[config.mk]
export PLATFORM = asap7
export DESIGN_NAME = const_div_mod_core
export DESIGN_NICKNAME = d
export VERILOG_FILES = /design/src/rtl/const_div_mod_pkg.sv /design/src/rtl/const_div_mod_core_div3_step.sv /design/src/rtl/const_div_mod_core.sv
export SDC_FILE = /design/constraint.sdc
export NUM_CORES = 1
export LEC_CHECK = 0
export ABC_CLOCK_PERIOD_IN_PS = 660
export CAP_MARGIN = 5
export CORE_MARGIN = 1
export CORE_UTILIZATION = 60
export CORNER = TC
export CTS_BUF_LIST = BUFx4_ASAP7_75t_R BUFx8_ASAP7_75t_R
export DETAILED_ROUTE_END_ITERATION = 6
export DONT_BUFFER_PORTS = 1
export GPL_TIMING_DRIVEN = 0
export PLACE_DENSITY = 0.89
export RECOVER_POWER = 25
export SYNTH_ARGS = -nofsm -noshare
export SYNTH_HDL_FRONTEND = slang
export SYNTH_SLANG_ARGS = --single-unit
[constraint.sdc]
# times in ps, capacitances in fF
create_clock -name clk_i -period 660 [get_ports clk_i]
set_clock_uncertainty 15 [all_clocks]
set_input_delay 0 -clock clk_i [delete_from_list [all_inputs] [get_ports clk_i]]
set_output_delay 0 -clock clk_i [all_outputs]
set_load 5 [all_outputs]
[src/rtl/const_div_mod_pkg.sv]
// Shared constants, operating-mode encodings and FSM states for the modular constant divider.
// Build option: define CONST_DIV_RADIX4_EN to retire two quotient bits per DIV3 cycle (W must be even).
`ifndef WORD_SIZE
`define WORD_SIZE 32
`endif
`ifndef CHAR
`define CHAR 2147483647
`endif

package const_div_mod_pkg;

  localparam int unsigned W = `WORD_SIZE;
  localparam logic [W-1:0] P = W'(`CHAR);

  // 3^-1 mod P and 2*3^-1 mod P; both exact because P mod 3 == 1
  localparam logic [W+1:0] P_X  = {2'b00, P};
  localparam logic [W-1:0] K1   = W'(((P_X << 1) + (W+2)'(1)) / (W+2)'(3));
  localparam logic [W-1:0] K2   = W'((P_X + (W+2)'(2)) / (W+2)'(3));

  localparam int unsigned CNT_W = $clog2(W);
`ifdef CONST_DIV_RADIX4_EN
  localparam int unsigned DIV3_STEPS = W / 2;
`else
  localparam int unsigned DIV3_STEPS = W;
`endif
  localparam logic [CNT_W-1:0] DIV3_LAST = CNT_W'(DIV3_STEPS - 1);

  typedef enum logic [1:0] {
    MODE_DIV2 = 2'b00,
    MODE_DIV4 = 2'b01,
    MODE_DIV3 = 2'b10,
    MODE_DIV6 = 2'b11
  } mode_e;

  typedef enum logic [2:0] {
    ST_IDLE  = 3'd0,
    ST_HALVE = 3'd1,
    ST_DIV3  = 3'd2,
    ST_FIX   = 3'd3,
    ST_NEG   = 3'd4,
    ST_DONE  = 3'd5
  } state_e;

endpackage

[src/rtl/const_div_mod_core_div3_step.sv]
// One restoring radix-2 step of exact division by 3: shifts a bit into the 2-bit remainder.
module div3_step (
  input  logic [1:0] r_i,
  input  logic       bit_i,
  output logic [1:0] r_o,
  output logic       q_o
);

  logic [2:0] t;

  assign t   = {r_i, bit_i};
  assign q_o = (t >= 3'd3);
  assign r_o = q_o ? 2'(t - 3'd3) : t[1:0];

endmodule

[src/rtl/const_div_mod_core.sv]
// Iterative modular constant divider: c = (+/-) a * k^-1 mod P for k in {2,4,3,6}.
// Build option: CONST_DIV_RADIX4_EN doubles the DIV3 throughput with two chained steps.
//
// state | meaning
// IDLE  | waiting for an operand, in_ready high
// HALVE | x = x/2 mod P, one cycle per factor of two
// DIV3  | bit-serial floor division of x by 3, quotient in q, remainder in r
// FIX   | x = q + r * 3^-1 mod P
// NEG   | optional negation, result written to c
// DONE  | out_valid high until the consumer accepts
module const_div_mod_core
  import const_div_mod_pkg::*;
(
  input  logic         clk_i,
  input  logic         rst_ni,
  input  logic         in_valid_i,
  output logic         in_ready_o,
  input  logic [1:0]   mode_i,
  input  logic         invert_i,
  input  logic [W-1:0] a_i,
  output logic         out_valid_o,
  input  logic         out_ready_i,
  output logic [W-1:0] c_o
);

  state_e           state_q, state_d;
  logic [W-1:0]     x_q, x_d;
  logic [W-1:0]     q_q, q_d;
  logic [W-1:0]     c_q, c_d;
  logic [1:0]       r_q, r_d;
  logic [CNT_W-1:0] cnt_q, cnt_d;
  mode_e            mode_q, mode_d;
  logic             inv_q, inv_d;

  logic [W:0]       halve_sum;
  logic [W-1:0]     halved;
  logic [W-1:0]     div_x, div_q;
  logic [1:0]       div_r;
  logic [W-1:0]     fix_k, fix_sum;
  logic [W-1:0]     neg_val;
  logic [1:0]       r_s0;
  logic             q_s0;

  // odd x: x+P is even and fits in W+1 bits since x < P
  assign halve_sum = x_q[0] ? ({1'b0, x_q} + {1'b0, P}) : {1'b0, x_q};
  assign halved    = W'(halve_sum >> 1);

  div3_step u_step0 (.r_i(r_q), .bit_i(x_q[W-1]), .r_o(r_s0), .q_o(q_s0));

`ifdef CONST_DIV_RADIX4_EN
  logic [1:0] r_s1;
  logic       q_s1;

  div3_step u_step1 (.r_i(r_s0), .bit_i(x_q[W-2]), .r_o(r_s1), .q_o(q_s1));

  assign div_x = {x_q[W-3:0], 2'b00};
  assign div_q = {q_q[W-3:0], q_s0, q_s1};
  assign div_r = r_s1;
`else
  assign div_x = {x_q[W-2:0], 1'b0};
  assign div_q = {q_q[W-2:0], q_s0};
  assign div_r = r_s0;
`endif

  always_comb begin
    case (r_q)
      2'd1:    fix_k = K1;
      2'd2:    fix_k = K2;
      default: fix_k = '0;
    endcase
  end

  assign fix_sum = q_q + fix_k;
  assign neg_val = (inv_q && (x_q != '0)) ? (P - x_q) : x_q;

  always_comb begin
    state_d = state_q;
    x_d     = x_q;
    q_d     = q_q;
    c_d     = c_q;
    r_d     = r_q;
    cnt_d   = cnt_q;
    mode_d  = mode_q;
    inv_d   = inv_q;
    unique case (state_q)
      ST_IDLE: begin
        if (in_valid_i) begin
          x_d    = a_i;
          q_d    = '0;
          r_d    = '0;
          mode_d = mode_e'(mode_i);
          inv_d  = invert_i;
          if (mode_i == MODE_DIV3) begin
            state_d = ST_DIV3;
            cnt_d   = DIV3_LAST;
          end else begin
            state_d = ST_HALVE;
            cnt_d   = (mode_i == MODE_DIV4) ? CNT_W'(1) : '0;
          end
        end
      end
      ST_HALVE: begin
        x_d = halved;
        if (cnt_q != '0) begin
          cnt_d = cnt_q - CNT_W'(1);
        end else if (mode_q == MODE_DIV6) begin
          state_d = ST_DIV3;
          cnt_d   = DIV3_LAST;
        end else begin
          state_d = ST_NEG;
        end
      end
      ST_DIV3: begin
        x_d = div_x;
        q_d = div_q;
        r_d = div_r;
        if (cnt_q == '0) state_d = ST_FIX;
        else             cnt_d   = cnt_q - CNT_W'(1);
      end
      ST_FIX: begin
        x_d     = fix_sum;
        state_d = ST_NEG;
      end
      ST_NEG: begin
        c_d     = neg_val;
        state_d = ST_DONE;
      end
      ST_DONE: begin
        if (out_ready_i) state_d = ST_IDLE;
      end
      default: state_d = ST_IDLE;
    endcase
  end

  always_ff @(posedge clk_i or negedge rst_ni) begin
    if (!rst_ni) begin
      state_q <= ST_IDLE;
      x_q     <= '0;
      q_q     <= '0;
      c_q     <= '0;
      r_q     <= '0;
      cnt_q   <= '0;
      mode_q  <= MODE_DIV2;
      inv_q   <= 1'b0;
    end else begin
      state_q <= state_d;
      x_q     <= x_d;
      q_q     <= q_d;
      c_q     <= c_d;
      r_q     <= r_d;
      cnt_q   <= cnt_d;
      mode_q  <= mode_d;
      inv_q   <= inv_d;
    end
  end

  assign in_ready_o  = (state_q == ST_IDLE);
  assign out_valid_o = (state_q == ST_DONE);
  assign c_o         = c_q;

endmodule

==> summary.txt, run 1 <==
Worst setup path
  • R2r setup slk: 11 ps
  • Worst Setup Start Kind: register
  • Arrival time worst endpoint: 706 ps
  • Critical Path Max Stage Delay: 77 ps
  • R2R cell count: 17
  • RR Endpoint: x_q[12]
  • Crit path max-delay cell type: DFFASRHQNx1
  • Reg2reg start: r_q[1]
  • CP bufs+invs: 7
  • Most used cell, CP: BUFx2
  • Worst path required time: 717 ps
  • Top delay family on crit path: buffers and inverters
  • Crit end category: register
  • Crit path kind: register to register
  • Critical path peak fanout: 10
  • CP cell instances: INVx2, NAND2x1, BUFx2, BUFx3, BUFx3, AO21x1, FAx1, INVx2, OR5x1, AND2x2, AO21x1, OA211x2, XNOR2x1, AO222x2, BUFx2, OA21x2, BUFx2

CTS
  • Post-CTS Setup Bufs: 0
  • Root Driver: BUFx4
  • Num CTS Buffers: 9
  • CTS tree: built
  • Worst skew pair latency: 75 ps
  • Clock-pin transition on the worst setup and hold timing paths: 36 ps
  • Clock sinks: 109
  • CTS max path bufs: 2
  • H-tree Lvls: 3

Synthesis
  • Syn Inst Count: 1079
  • Synth top area cells: DFFASRHQNx1 (29%), OA21x2 (7.9%), XNOR2x2 (7.5%)
  • Netlist Area Pre-Place: 141 µm²
  • Syn avg cell area: 0.131 µm²
  • Synth warnings: 1
  • Synth cell types: 45
  • Sequential fraction of the synthesis area: 29.2%
  • Yosys reg bits: 109
  • Share of the synthesized area in the top cell type: 29.2%
  • Area leader, netlist: DFFASRHQNx1

Route
  • WL M3: 1.89 mm
  • DR vias: 12100
  • DRT antenna net count: 0
  • WL M2: 1.09 mm
  • DRC Markers: 0
  • 1st-iter DRT viols: 335
  • Total wire length: 3.58 mm
  • Routed length per placed instance: 2.43 µm
  • Drt via density: 8.22
  • TritonRoute pass-1 iters: 4
  • M4 routed WL: 493 µm

Timing
  • Fin crit period: 649 ps
  • Tcrit/Tclk final: 98.4%
  • FMAX: 1540 MHz
  • Unrepaired setup endpoints after global routing: no
  • Slew @ Worst Pin: 530 ps
  • Slew Limit Headroom: -65.7%
  • Final Hold Fails: 0
  • Max-slew violations: 110
  • Setup TNS: 0 ps
  • Final WS setup: 10.5 ps
  • Setup-failing EPs final: 0

Die
  • Core box area: 231 µm²
  • # IOs: 73
  • Die width: 17.3 µm
  • Row cnt: 56
  • Die Span Y: 17.3 µm
  • Initial Utilization: 61.1%
  • Die ar.: 301 µm²

Pwr
  • PwrDens: 9260 nW/µm²
  • P_leak: 135 nW
  • VDD IR max: 4.61 mV
  • Design Power: 0.00151 W

Global route
  • All-layer global routing usage: 14.1%
  • Vias in the first global route: 10700
  • Largest net degree at the start of global routing: 110
  • First-pass GRT wire length: 5.55 mm
  • Total grt overflow: 0

Placement
  • Pre-CTS WS: 37.1 ps
  • GPL Wtd Cong: 0.637
  • Post-DP Area: 149 µm²
  • HPWL Detailed: 2.52 mm
  • Port buffer count: 0

Layout
  • # diodes: 0
  • Share of layout cells above drive strength 1: 44.5%
  • Fill count: 1065
  • Most common cell after layout, fill and taps aside: BUFx2
  • Most frequent cells in the layout: BUFx2 (255), OA21x2 (110), DFFASRHQNx1 (109), TIEHIx1 (109), AO21x1 (104)
  • Final net count: 1399
  • Layout area overhead: 15.8%
  • Final Util: 70.8%
  • Post-route cell area: 164 µm²

Status
  • Violated checks: capacitance limit, slew limit
  • Status: complete, but fails checks

Hold path
  • Hold Crit Depth: 6
  • Hold EP: x_q[24]
  • Hold Crit Class: primary input to register
  • Worst min-delay path startpoint: a_i[24]

Run
  • # Max-Cap Violations: 1
final cells by class:
type | count | area (µm²) | share of cell area, %
Multi-Input combinational cell | 776 | 87.7 | 53.6
Sequential cell | 109 | 41.3 | 25.3
Timing Repair Buffer | 161 | 11.8 | 7.19
Buffer | 108 | 8.41 | 5.14
Tie cell | 109 | 4.77 | 2.91
Inverter | 85 | 3.76 | 2.30
Tap cell | 112 | 3.27 | 2.00
Clock inverter | 7 | 1.68 | 1.02
Clock buffer | 9 | 0.919 | 0.561
power breakdown:
part | switching [W] | total (W) | internal [W]
logic | 0.000524 | 0.00104 | 0.000515
clock network | 0.0000799 | 0.000114 | 0.0000338
registers | 0.0000847 | 0.000361 | 0.000277
worst min-delay path: stages:
cell	delay, ps
BUFx2	15
AO21x1	20
BUFx2	18
AO32x1	22
BUFx2	19
AO211x2	18
kinds of logic after synthesis:
group	count (synthesis)	share of synthesized area, %
fa+ha+maj	2	0.237
compound gates	392	33.0
xor+xnor	80	9.14
flops	109	29.2
buf+inv	193	8.61
other cells	1	0.0310
simple gates	302	19.8
layer usage:
layer	up-vias	share of wire (%)	track usage (%)
M7	-	0.084	0.132
M6	2	0.11	0
M5	6	2.8	2.79
M4	152	14	2.84
M3	1202	53	31.2
M2	6437	30	31.5
M1	4336	-	-
synth_stat cells (all sizes together):
master     instances
AND2              38
AND3              23
AND4              11
AND5               5
AO21             104
AO211              6
AO22               8
AO221             11
AO222             11
AO31              10
AO32              13
AOI21             12
AOI211             2
AOI22              1
BUF              108
DFFASRHQN        109
FA                 1
INV               85
MAJ                1
NAND2             34
NOR2              50
NOR3               4
OA21             110
OA211             24
OA22               5
OA221              3
OA222              4
OA31               1
OA33               5
OAI21             14
OAI22             48
OR2               25
OR3               66
OR4               34
OR5               12
TIEHI              1
XNOR2             72
XOR2               8
state kept, by name, summed over array words and instances, names as in the netlist:
register	cells
c_o	32
q_q	32
x_q	32
cnt_q	5
state_q	3
mode_q	2
r_q	2
inv_q	1
stage by stage:
step,cells,hold slack (ps)
6_report,1476,3.71
2_1_floorplan,1187,-36.2
5_1_grt,1476,1.77
3_3_place_gp,1299,-33.9
4_1_cts,1473,0.0741
3_5_place_dp,1299,-33.8
worst max-delay path by stage:
stage,startpoint,end,slack (ps),cells after the start
after floorplan,r_q[0],x_q[22],88,16
after global placement,r_q[0],x_q[22],39,16
after detailed placement,r_q[0],x_q[22],37,16
after CTS,r_q[1],x_q[26],15,17
after global routing,r_q[1],x_q[26],2,17
final,r_q[1],x_q[12],11,17
timing repair:
item | CTS | global route
hold buffers | 158 | 3
endpoints found under the setup margin | 0 | 4
hold endpoints to repair | 152 | 3
Power figures use the tool's default switching activity.
==> inputs of run 2 (changes only) <==
- CELL_PAD_IN_SITES_DETAIL_PLACEMENT: default -> 0
- CELL_PAD_IN_SITES_GLOBAL_PLACEMENT: default -> 1
- CORE_UTILIZATION: 60 -> 53
- PLACE_DENSITY: 0.89 -> 0.95
==> run 2 against run 1 <==
The run still ends with capacitance limit, slew limit unresolved. Flip-flop and latch count did not move. Final area increased by 0.17%. Core utilization shrank 8.6 points. Setup slack better by 4.7 ps. Sequential power about the same. Non-clock buffer count is the same. Critical path type unchanged. Largest cell class unchanged. Largest power group unchanged.
==> summary.txt, run 2 (same netlist as run 1, synthesis figures left out) <==
Status
  • Status: complete, but fails checks
  • Violated checks: capacitance limit, slew limit

Route
  • DRC Markers: 0 (unchanged)
  • Routed length per placed instance: 2.33 µm (-4.0%)
  • Total wire length: 3.45 mm (-3.5%)
  • DRT antenna net count: 0 (unchanged)
  • TritonRoute pass-1 iters: 4 (unchanged)
  • DR vias: 11800 (-2.8%)
  • 1st-iter DRT viols: 322 (-3.9%)
  • Drt via density: 7.95 (-3.4%)

Layout
  • Most frequent cells in the layout: BUFx2 (253), OA21x2 (110), DFFASRHQNx1 (109), TIEHIx1 (109), AO21x1 (104)
  • Final net count: 1399 (unchanged)
  • Fill count: 1387 (+30%)
  • Final Util: 62.2% (-8.6 points)
  • Share of layout cells above drive strength 1: 44.4% (-0.073 points)
  • Layout area overhead: 16.0%
  • Most common cell after layout, fill and taps aside: BUFx2
  • # diodes: 0 (unchanged)

Run
  • # Max-Cap Violations: 1 (unchanged)

CTS
  • H-tree Lvls: 3 (unchanged)
  • Clock-pin transition on the worst setup and hold timing paths: 35 ps (-2 ps)
  • CTS max path bufs: 2 (unchanged)
  • CTS tree: built
  • Root Driver: BUFx4
  • Worst skew pair latency: 73 ps (-2 ps)
  • Num CTS Buffers: 9 (unchanged)
  • Clock sinks: 109 (unchanged)

Pwr
  • VDD IR max: 4.99 mV (+8.2%)
  • PwrDens: 9150 nW/µm² (-1.1%)
  • P_leak: 135 nW (+0.15%)

Worst setup path
  • Crit path max-delay cell type: DFFASRHQNx1
  • CP cell instances: INVx2, NAND2x1, BUFx2, BUFx3, BUFx3, AO21x1, FAx1, INVx1, OR5x1, AND2x2, AO21x1, OA211x2, XNOR2x1, AO222x2, BUFx2, OA21x2, BUFx2
  • Worst path required time: 713 ps (-4 ps)
  • Critical Path Max Stage Delay: 71 ps (-7 ps)
  • R2r setup slk: 15 ps (+5 ps)
  • Worst Setup Start Kind: register
  • Critical path peak fanout: 10 (unchanged)
  • Crit end category: register
  • Arrival time worst endpoint: 697 ps (-9 ps)
  • Crit path kind: register to register
  • Most used cell, CP: BUFx2

Die
  • Core box area: 263 µm² (+14%)
  • Die Span Y: 18.3 µm (+5.7%)
  • Initial Utilization: 53.6% (-7.5 points)
  • # IOs: 73 (unchanged)
  • Row cnt: 60 (+7.1%)
  • Die width: 18.3 µm (+5.7%)
  • Die ar.: 336 µm² (+12%)

Timing
  • FMAX: 1550 MHz (+0.72%)
  • Fin crit period: 645 ps (-4.65 ps)
  • Unrepaired setup endpoints after global routing: no
  • Slew Limit Headroom: -52.1% (+14 points)
  • Final Hold Fails: 0 (unchanged)
  • Max-slew violations: 110 (unchanged)
  • Setup-failing EPs final: 0 (unchanged)
  • Tcrit/Tclk final: 97.7% (-0.70 points)
  • Slew @ Worst Pin: 487 ps (-43.4 ps)
  • Setup TNS: 0 ps (unchanged)

Hold path
  • Hold Crit Class: primary input to register

Global route
  • First-pass GRT wire length: 5.38 mm (-3.0%)
  • Vias in the first global route: 10300 (-3.6%)
  • Total grt overflow: 0 (unchanged)
  • All-layer global routing usage: 12.2% (-2.0 points)
  • Largest net degree at the start of global routing: 110 (unchanged)

Placement
  • HPWL Detailed: 2.59 mm (+2.6%)
  • Port buffer count: 0 (unchanged)
  • GPL Wtd Cong: 0.626 (-1.7%)
==> run 2: changes by cell type in the layout (fill, tap and decap cells not counted), sizes merged <==
| cell | previous run | this run |
|---|---|---|
| INV | 88 | 87 |
| BUF | 278 | 279 |
==> run 2: through the flow <==
stage	cell area (µm²)	total power, W	cells	hold slack [ps]	setup slack (ps)
3_5_place_dp	149	0.00124	1307	-33.7	28.7
4_1_cts	164	0.00148	1480	0.0106	11.4
3_3_place_gp	149	0.00123	1307	-34.0	33.2
5_1_grt	164	0.00155	1484	1.99	1.53
2_1_floorplan	146	0.00114	1187	-36.2	87.9
6_report	164	0.00150	1484	2.24	15.2
==> run 2: layer usage <==
layer / vias up / wire length (µm) / global-route usage [%]
M4: 88 / 405 / 1.72
M5: 0 / 76 / 2.37
M3: 967 / 1780 / 26.0
M2: 6401 / 1190 / 29.0
M7: - / 0 / 0
M6: 0 / 0 / 0
M1: 4335 / - / -
==> run 2: path summary, 6_finish.rpt <==
path,from,endpoint,depth (start not counted)
setup reg to reg,r_q[1],x_q[12],17
setup / recovery,r_q[1],x_q[12],17
min in group asynchronous,rst_ni,c_o[3],6
max in group asynchronous,rst_ni,q_q[27],6
hold / removal,mode_i[1],mode_q[1],6
hold reg to reg,q_q[31],q_q[31],1
==> run 2: cell type report <==
| class | count | area, µm² | share of cell area [%] |
|---|---|---|---|
| Multi-Input combinational cell | 776 | 87.7 | 53.5 |
| Sequential cell | 109 | 41.3 | 25.2 |
| Timing Repair Buffer | 161 | 11.8 | 7.20 |
| Buffer | 108 | 8.41 | 5.13 |
| Tie cell | 109 | 4.77 | 2.91 |
| Inverter | 85 | 3.75 | 2.29 |
| Tap cell | 120 | 3.50 | 2.13 |
| Clock inverter | 6 | 1.53 | 0.934 |
| Clock buffer | 10 | 1.09 | 0.667 |
==> run 2: worst max-delay path, delay by kind of cell (launching register included) <==
kind	cells	cell delay (ps)
AND/OR/NAND/NOR	3	114
adder cells (fa/ha/maj)	1	30
flip-flops	1	71
AO/OA/AOI/OAI	5	161
XOR/XNOR	1	25
buffers and inverters	7	222
==> run 2: repair_timing <==
item                       CTS  global route
hold endpoints to repair   152             2
hold buffers               157             2
setup endpoints to repair    0             3
setup buffers                0             2
==> run 2: power by group <==
part	leakage [nW]	switching (W)	total (W)	internal (W)
Clock	2.27	0.0000768	0.000114	0.0000374
Sequential	17.8	0.0000812	0.000358	0.000277
Combinational	115	0.000512	0.00103	0.000516
Total	135	0.000670	0.00150	0.000830
==> inputs of run 3 (changes only) <==
- CORE_ASPECT_RATIO: default -> 1.4
- MAX_ROUTING_LAYER: default -> M5
- SLEW_MARGIN: default -> 20
==> run 3 against run 2 <==
The flow still finishes with violations (capacitance limit, slew limit). Total power barely moved. Wire length up 3.1%. Non-clock buffer count rose by 3. Sequential power about the same. Via count rose by 0.10%. Combinational power about the same. Setup slack worse by 1.6 ps. Critical path depth stayed put. Clock power decreased by 6%. Worst hold slack better by 2.3 ps. Count of clock-buffer cells in the layout is 1 higher. Largest cell class unchanged.
==> summary.txt, run 3 (same netlist as run 1, synthesis figures left out) <==
Timing
  • Hold slack: 4.56 ps (+2.32 ps)
  • Setup TNS: 0 ps (unchanged)
  • Max-slew violations: 110 (unchanged)
  • Unrepaired setup endpoints after global routing: no
  • Final Hold Fails: 0 (unchanged)
  • FMAX: 1550 MHz (-0.25%)
  • Tcrit/Tclk final: 97.9% (+0.24 points)
  • Slew Limit Headroom: -49.1% (+3.0 points)
  • Slew @ Worst Pin: 477 ps (-9.62 ps)
  • Fin crit period: 646 ps (+1.61 ps)
  • Setup-failing EPs final: 0 (unchanged)

Worst setup path
  • Crit end category: register
  • Arrival time worst endpoint: 688 ps (-10 ps)
  • Critical path peak fanout: 10 (unchanged)
  • Worst Setup Start Kind: register
  • Worst path required time: 701 ps (-11 ps)
  • Crit path kind: register to register

Die
  • Die ar.: 337 µm² (+0.28%)
  • Die Span Y: 21.3 µm (+16%)
  • Core box area: 264 µm² (+0.25%)
  • Initial Utilization: 53.5% (-0.13 points)
  • Die width: 15.8 µm (-14%)
  • # IOs: 73 (unchanged)
  • Row cnt: 71 (+18%)

Status
  • Status: complete, but fails checks
  • Violated checks: capacitance limit, slew limit

Pwr
  • P_leak: 135 nW (about the same)
  • PwrDens: 9150 nW/µm² (about the same)
  • VDD IR max: 2.52 mV (-49%)

CTS
  • Worst skew pair latency: 73 ps (about the same)
  • Clock-pin transition on the worst setup and hold timing paths: 34 ps (about the same)
  • Num CTS Buffers: 9 (unchanged)
  • H-tree Lvls: 3 (unchanged)
  • CTS tree: built
  • CTS max path bufs: 2 (unchanged)
  • Root Driver: BUFx4
  • Clock sinks: 109 (unchanged)

Layout
  • Fill count: 1395 (+0.58%)
  • Layout area overhead: 16.1% (about the same)
  • Final Non-Filler Cells: 1509 (+1.7%)
  • Share of layout cells above drive strength 1: 44.6% (+0.12 points)
  • Most common cell after layout, fill and taps aside: BUFx2
  • Final net count: 1402 (+0.21%)
  • # diodes: 0 (unchanged)
  • Most frequent cells in the layout: BUFx2 (256), OA21x2 (110), DFFASRHQNx1 (109), TIEHIx1 (109), AO21x1 (104)

Global route
  • Vias in the first global route: 10500 (+1.8%)
  • Largest net degree at the start of global routing: 110 (unchanged)
  • First-pass GRT wire length: 5.49 mm (+2.0%)
  • All-layer global routing usage: 16.6% (+4.5 points)
  • Total grt overflow: 0 (unchanged)

Route
  • DRC Markers: 0 (unchanged)
  • DRT antenna net count: 0 (unchanged)
  • 1st-iter DRT viols: 217 (-33%)
  • TritonRoute pass-1 iters: 6 (+2)
  • Routed length per placed instance: 2.36 µm (+1.4%)
  • Drt via density: 7.82 (-1.6%)
  • Total wire length: 3.56 mm (+3.1%)
  • DR vias: 11800 (+0.10%)

Placement
  • Port buffer count: 0 (unchanged)
  • HPWL Detailed: 2.67 mm (+3.0%)
  • Placed cells: 1329 (+1.7%)
  • GPL Wtd Cong: 0.700 (+12%)

Run
  • # Max-Cap Violations: 1 (unchanged)

Hold path
  • Hold Crit Class: primary input to register
## run 3: report_power, final
part / switching [W] / total, W / leakage (nW) / internal (W)
Clock: 0.0000716 / 0.000107 / 2.00 / 0.0000352
Sequential: 0.0000809 / 0.000358 / 17.8 / 0.000277
Combinational: 0.000519 / 0.00104 / 115 / 0.000517
## run 3: timing repair
item                       CTS  global route
setup endpoints to repair    0             8
setup buffers                0             1
hold endpoints to repair   152             0
hold buffers               163             0
## run 3: per-stage QoR
stage | util (%) | instance area [µm²] | power, W | worst slack (ps)
after global placement | 56.9 | 150 | 0.00123 | 21.5
after floorplan | - | 146 | 0.00114 | 87.9
after global routing | 62.1 | 164 | 0.00155 | 1.20
after CTS | 62.2 | 164 | 0.00148 | 3.48
final | 62.1 | 164 | 0.00150 | 13.6
after detailed placement | 56.9 | 150 | 0.00124 | 23.1
## run 3: path summary, 6_finish.rpt
kind / from / slack [ps] / endpoint / cells after the start
setup reg to reg: r_q[1] / 14 / x_q[14] / 17
max in group asynchronous: rst_ni / 435 / c_o[6] / 6
hold reg to reg: q_q[31] / 45 / q_q[31] / 1
min in group asynchronous: rst_ni / 101 / c_o[27] / 6
hold / removal: a_i[22] / 5 / x_q[22] / 6
setup / recovery: r_q[1] / 14 / x_q[14] / 17
## run 3: critical path, cell delays in order (launching register included)
cell,delay (ps)
DFFASRHQNx1,76
INVx2,33
NAND2x1,33
BUFx3,39
BUFx3,35
BUFx3,38
AO21x1,30
FAx1,30
INVx1,35
OA21x2,33
OA33x2,40
AO221x1,37
AO221x1,31
BUFx3,26
AND3x1,21
OR3x1,32
AOI22x1,15
BUFx2,22
## run 3: layout make-up
cell class | instances | area (µm²) | share of cell area, %
flip-flops and latches | 109 | 41.3 | 25.2
inverters | 85 | 3.75 | 2.28
repair buffers | 164 | 12.0 | 7.32
well taps | 142 | 4.14 | 2.52
tie cells | 109 | 4.77 | 2.91
clock inverters | 5 | 0.758 | 0.462
multi-input cells | 776 | 87.7 | 53.5
clock buffers | 11 | 1.12 | 0.684
plain buffers | 108 | 8.43 | 5.14
## run 3: per-layer routing
layer	up-vias	track usage, %	wire [µm]
M4	101	1.53	312
M2	6526	25.5	1100
M1	4339	-	-
M3	837	30.6	2040
M5	0	3.39	107
M6	0	-	0
M7	-	-	0
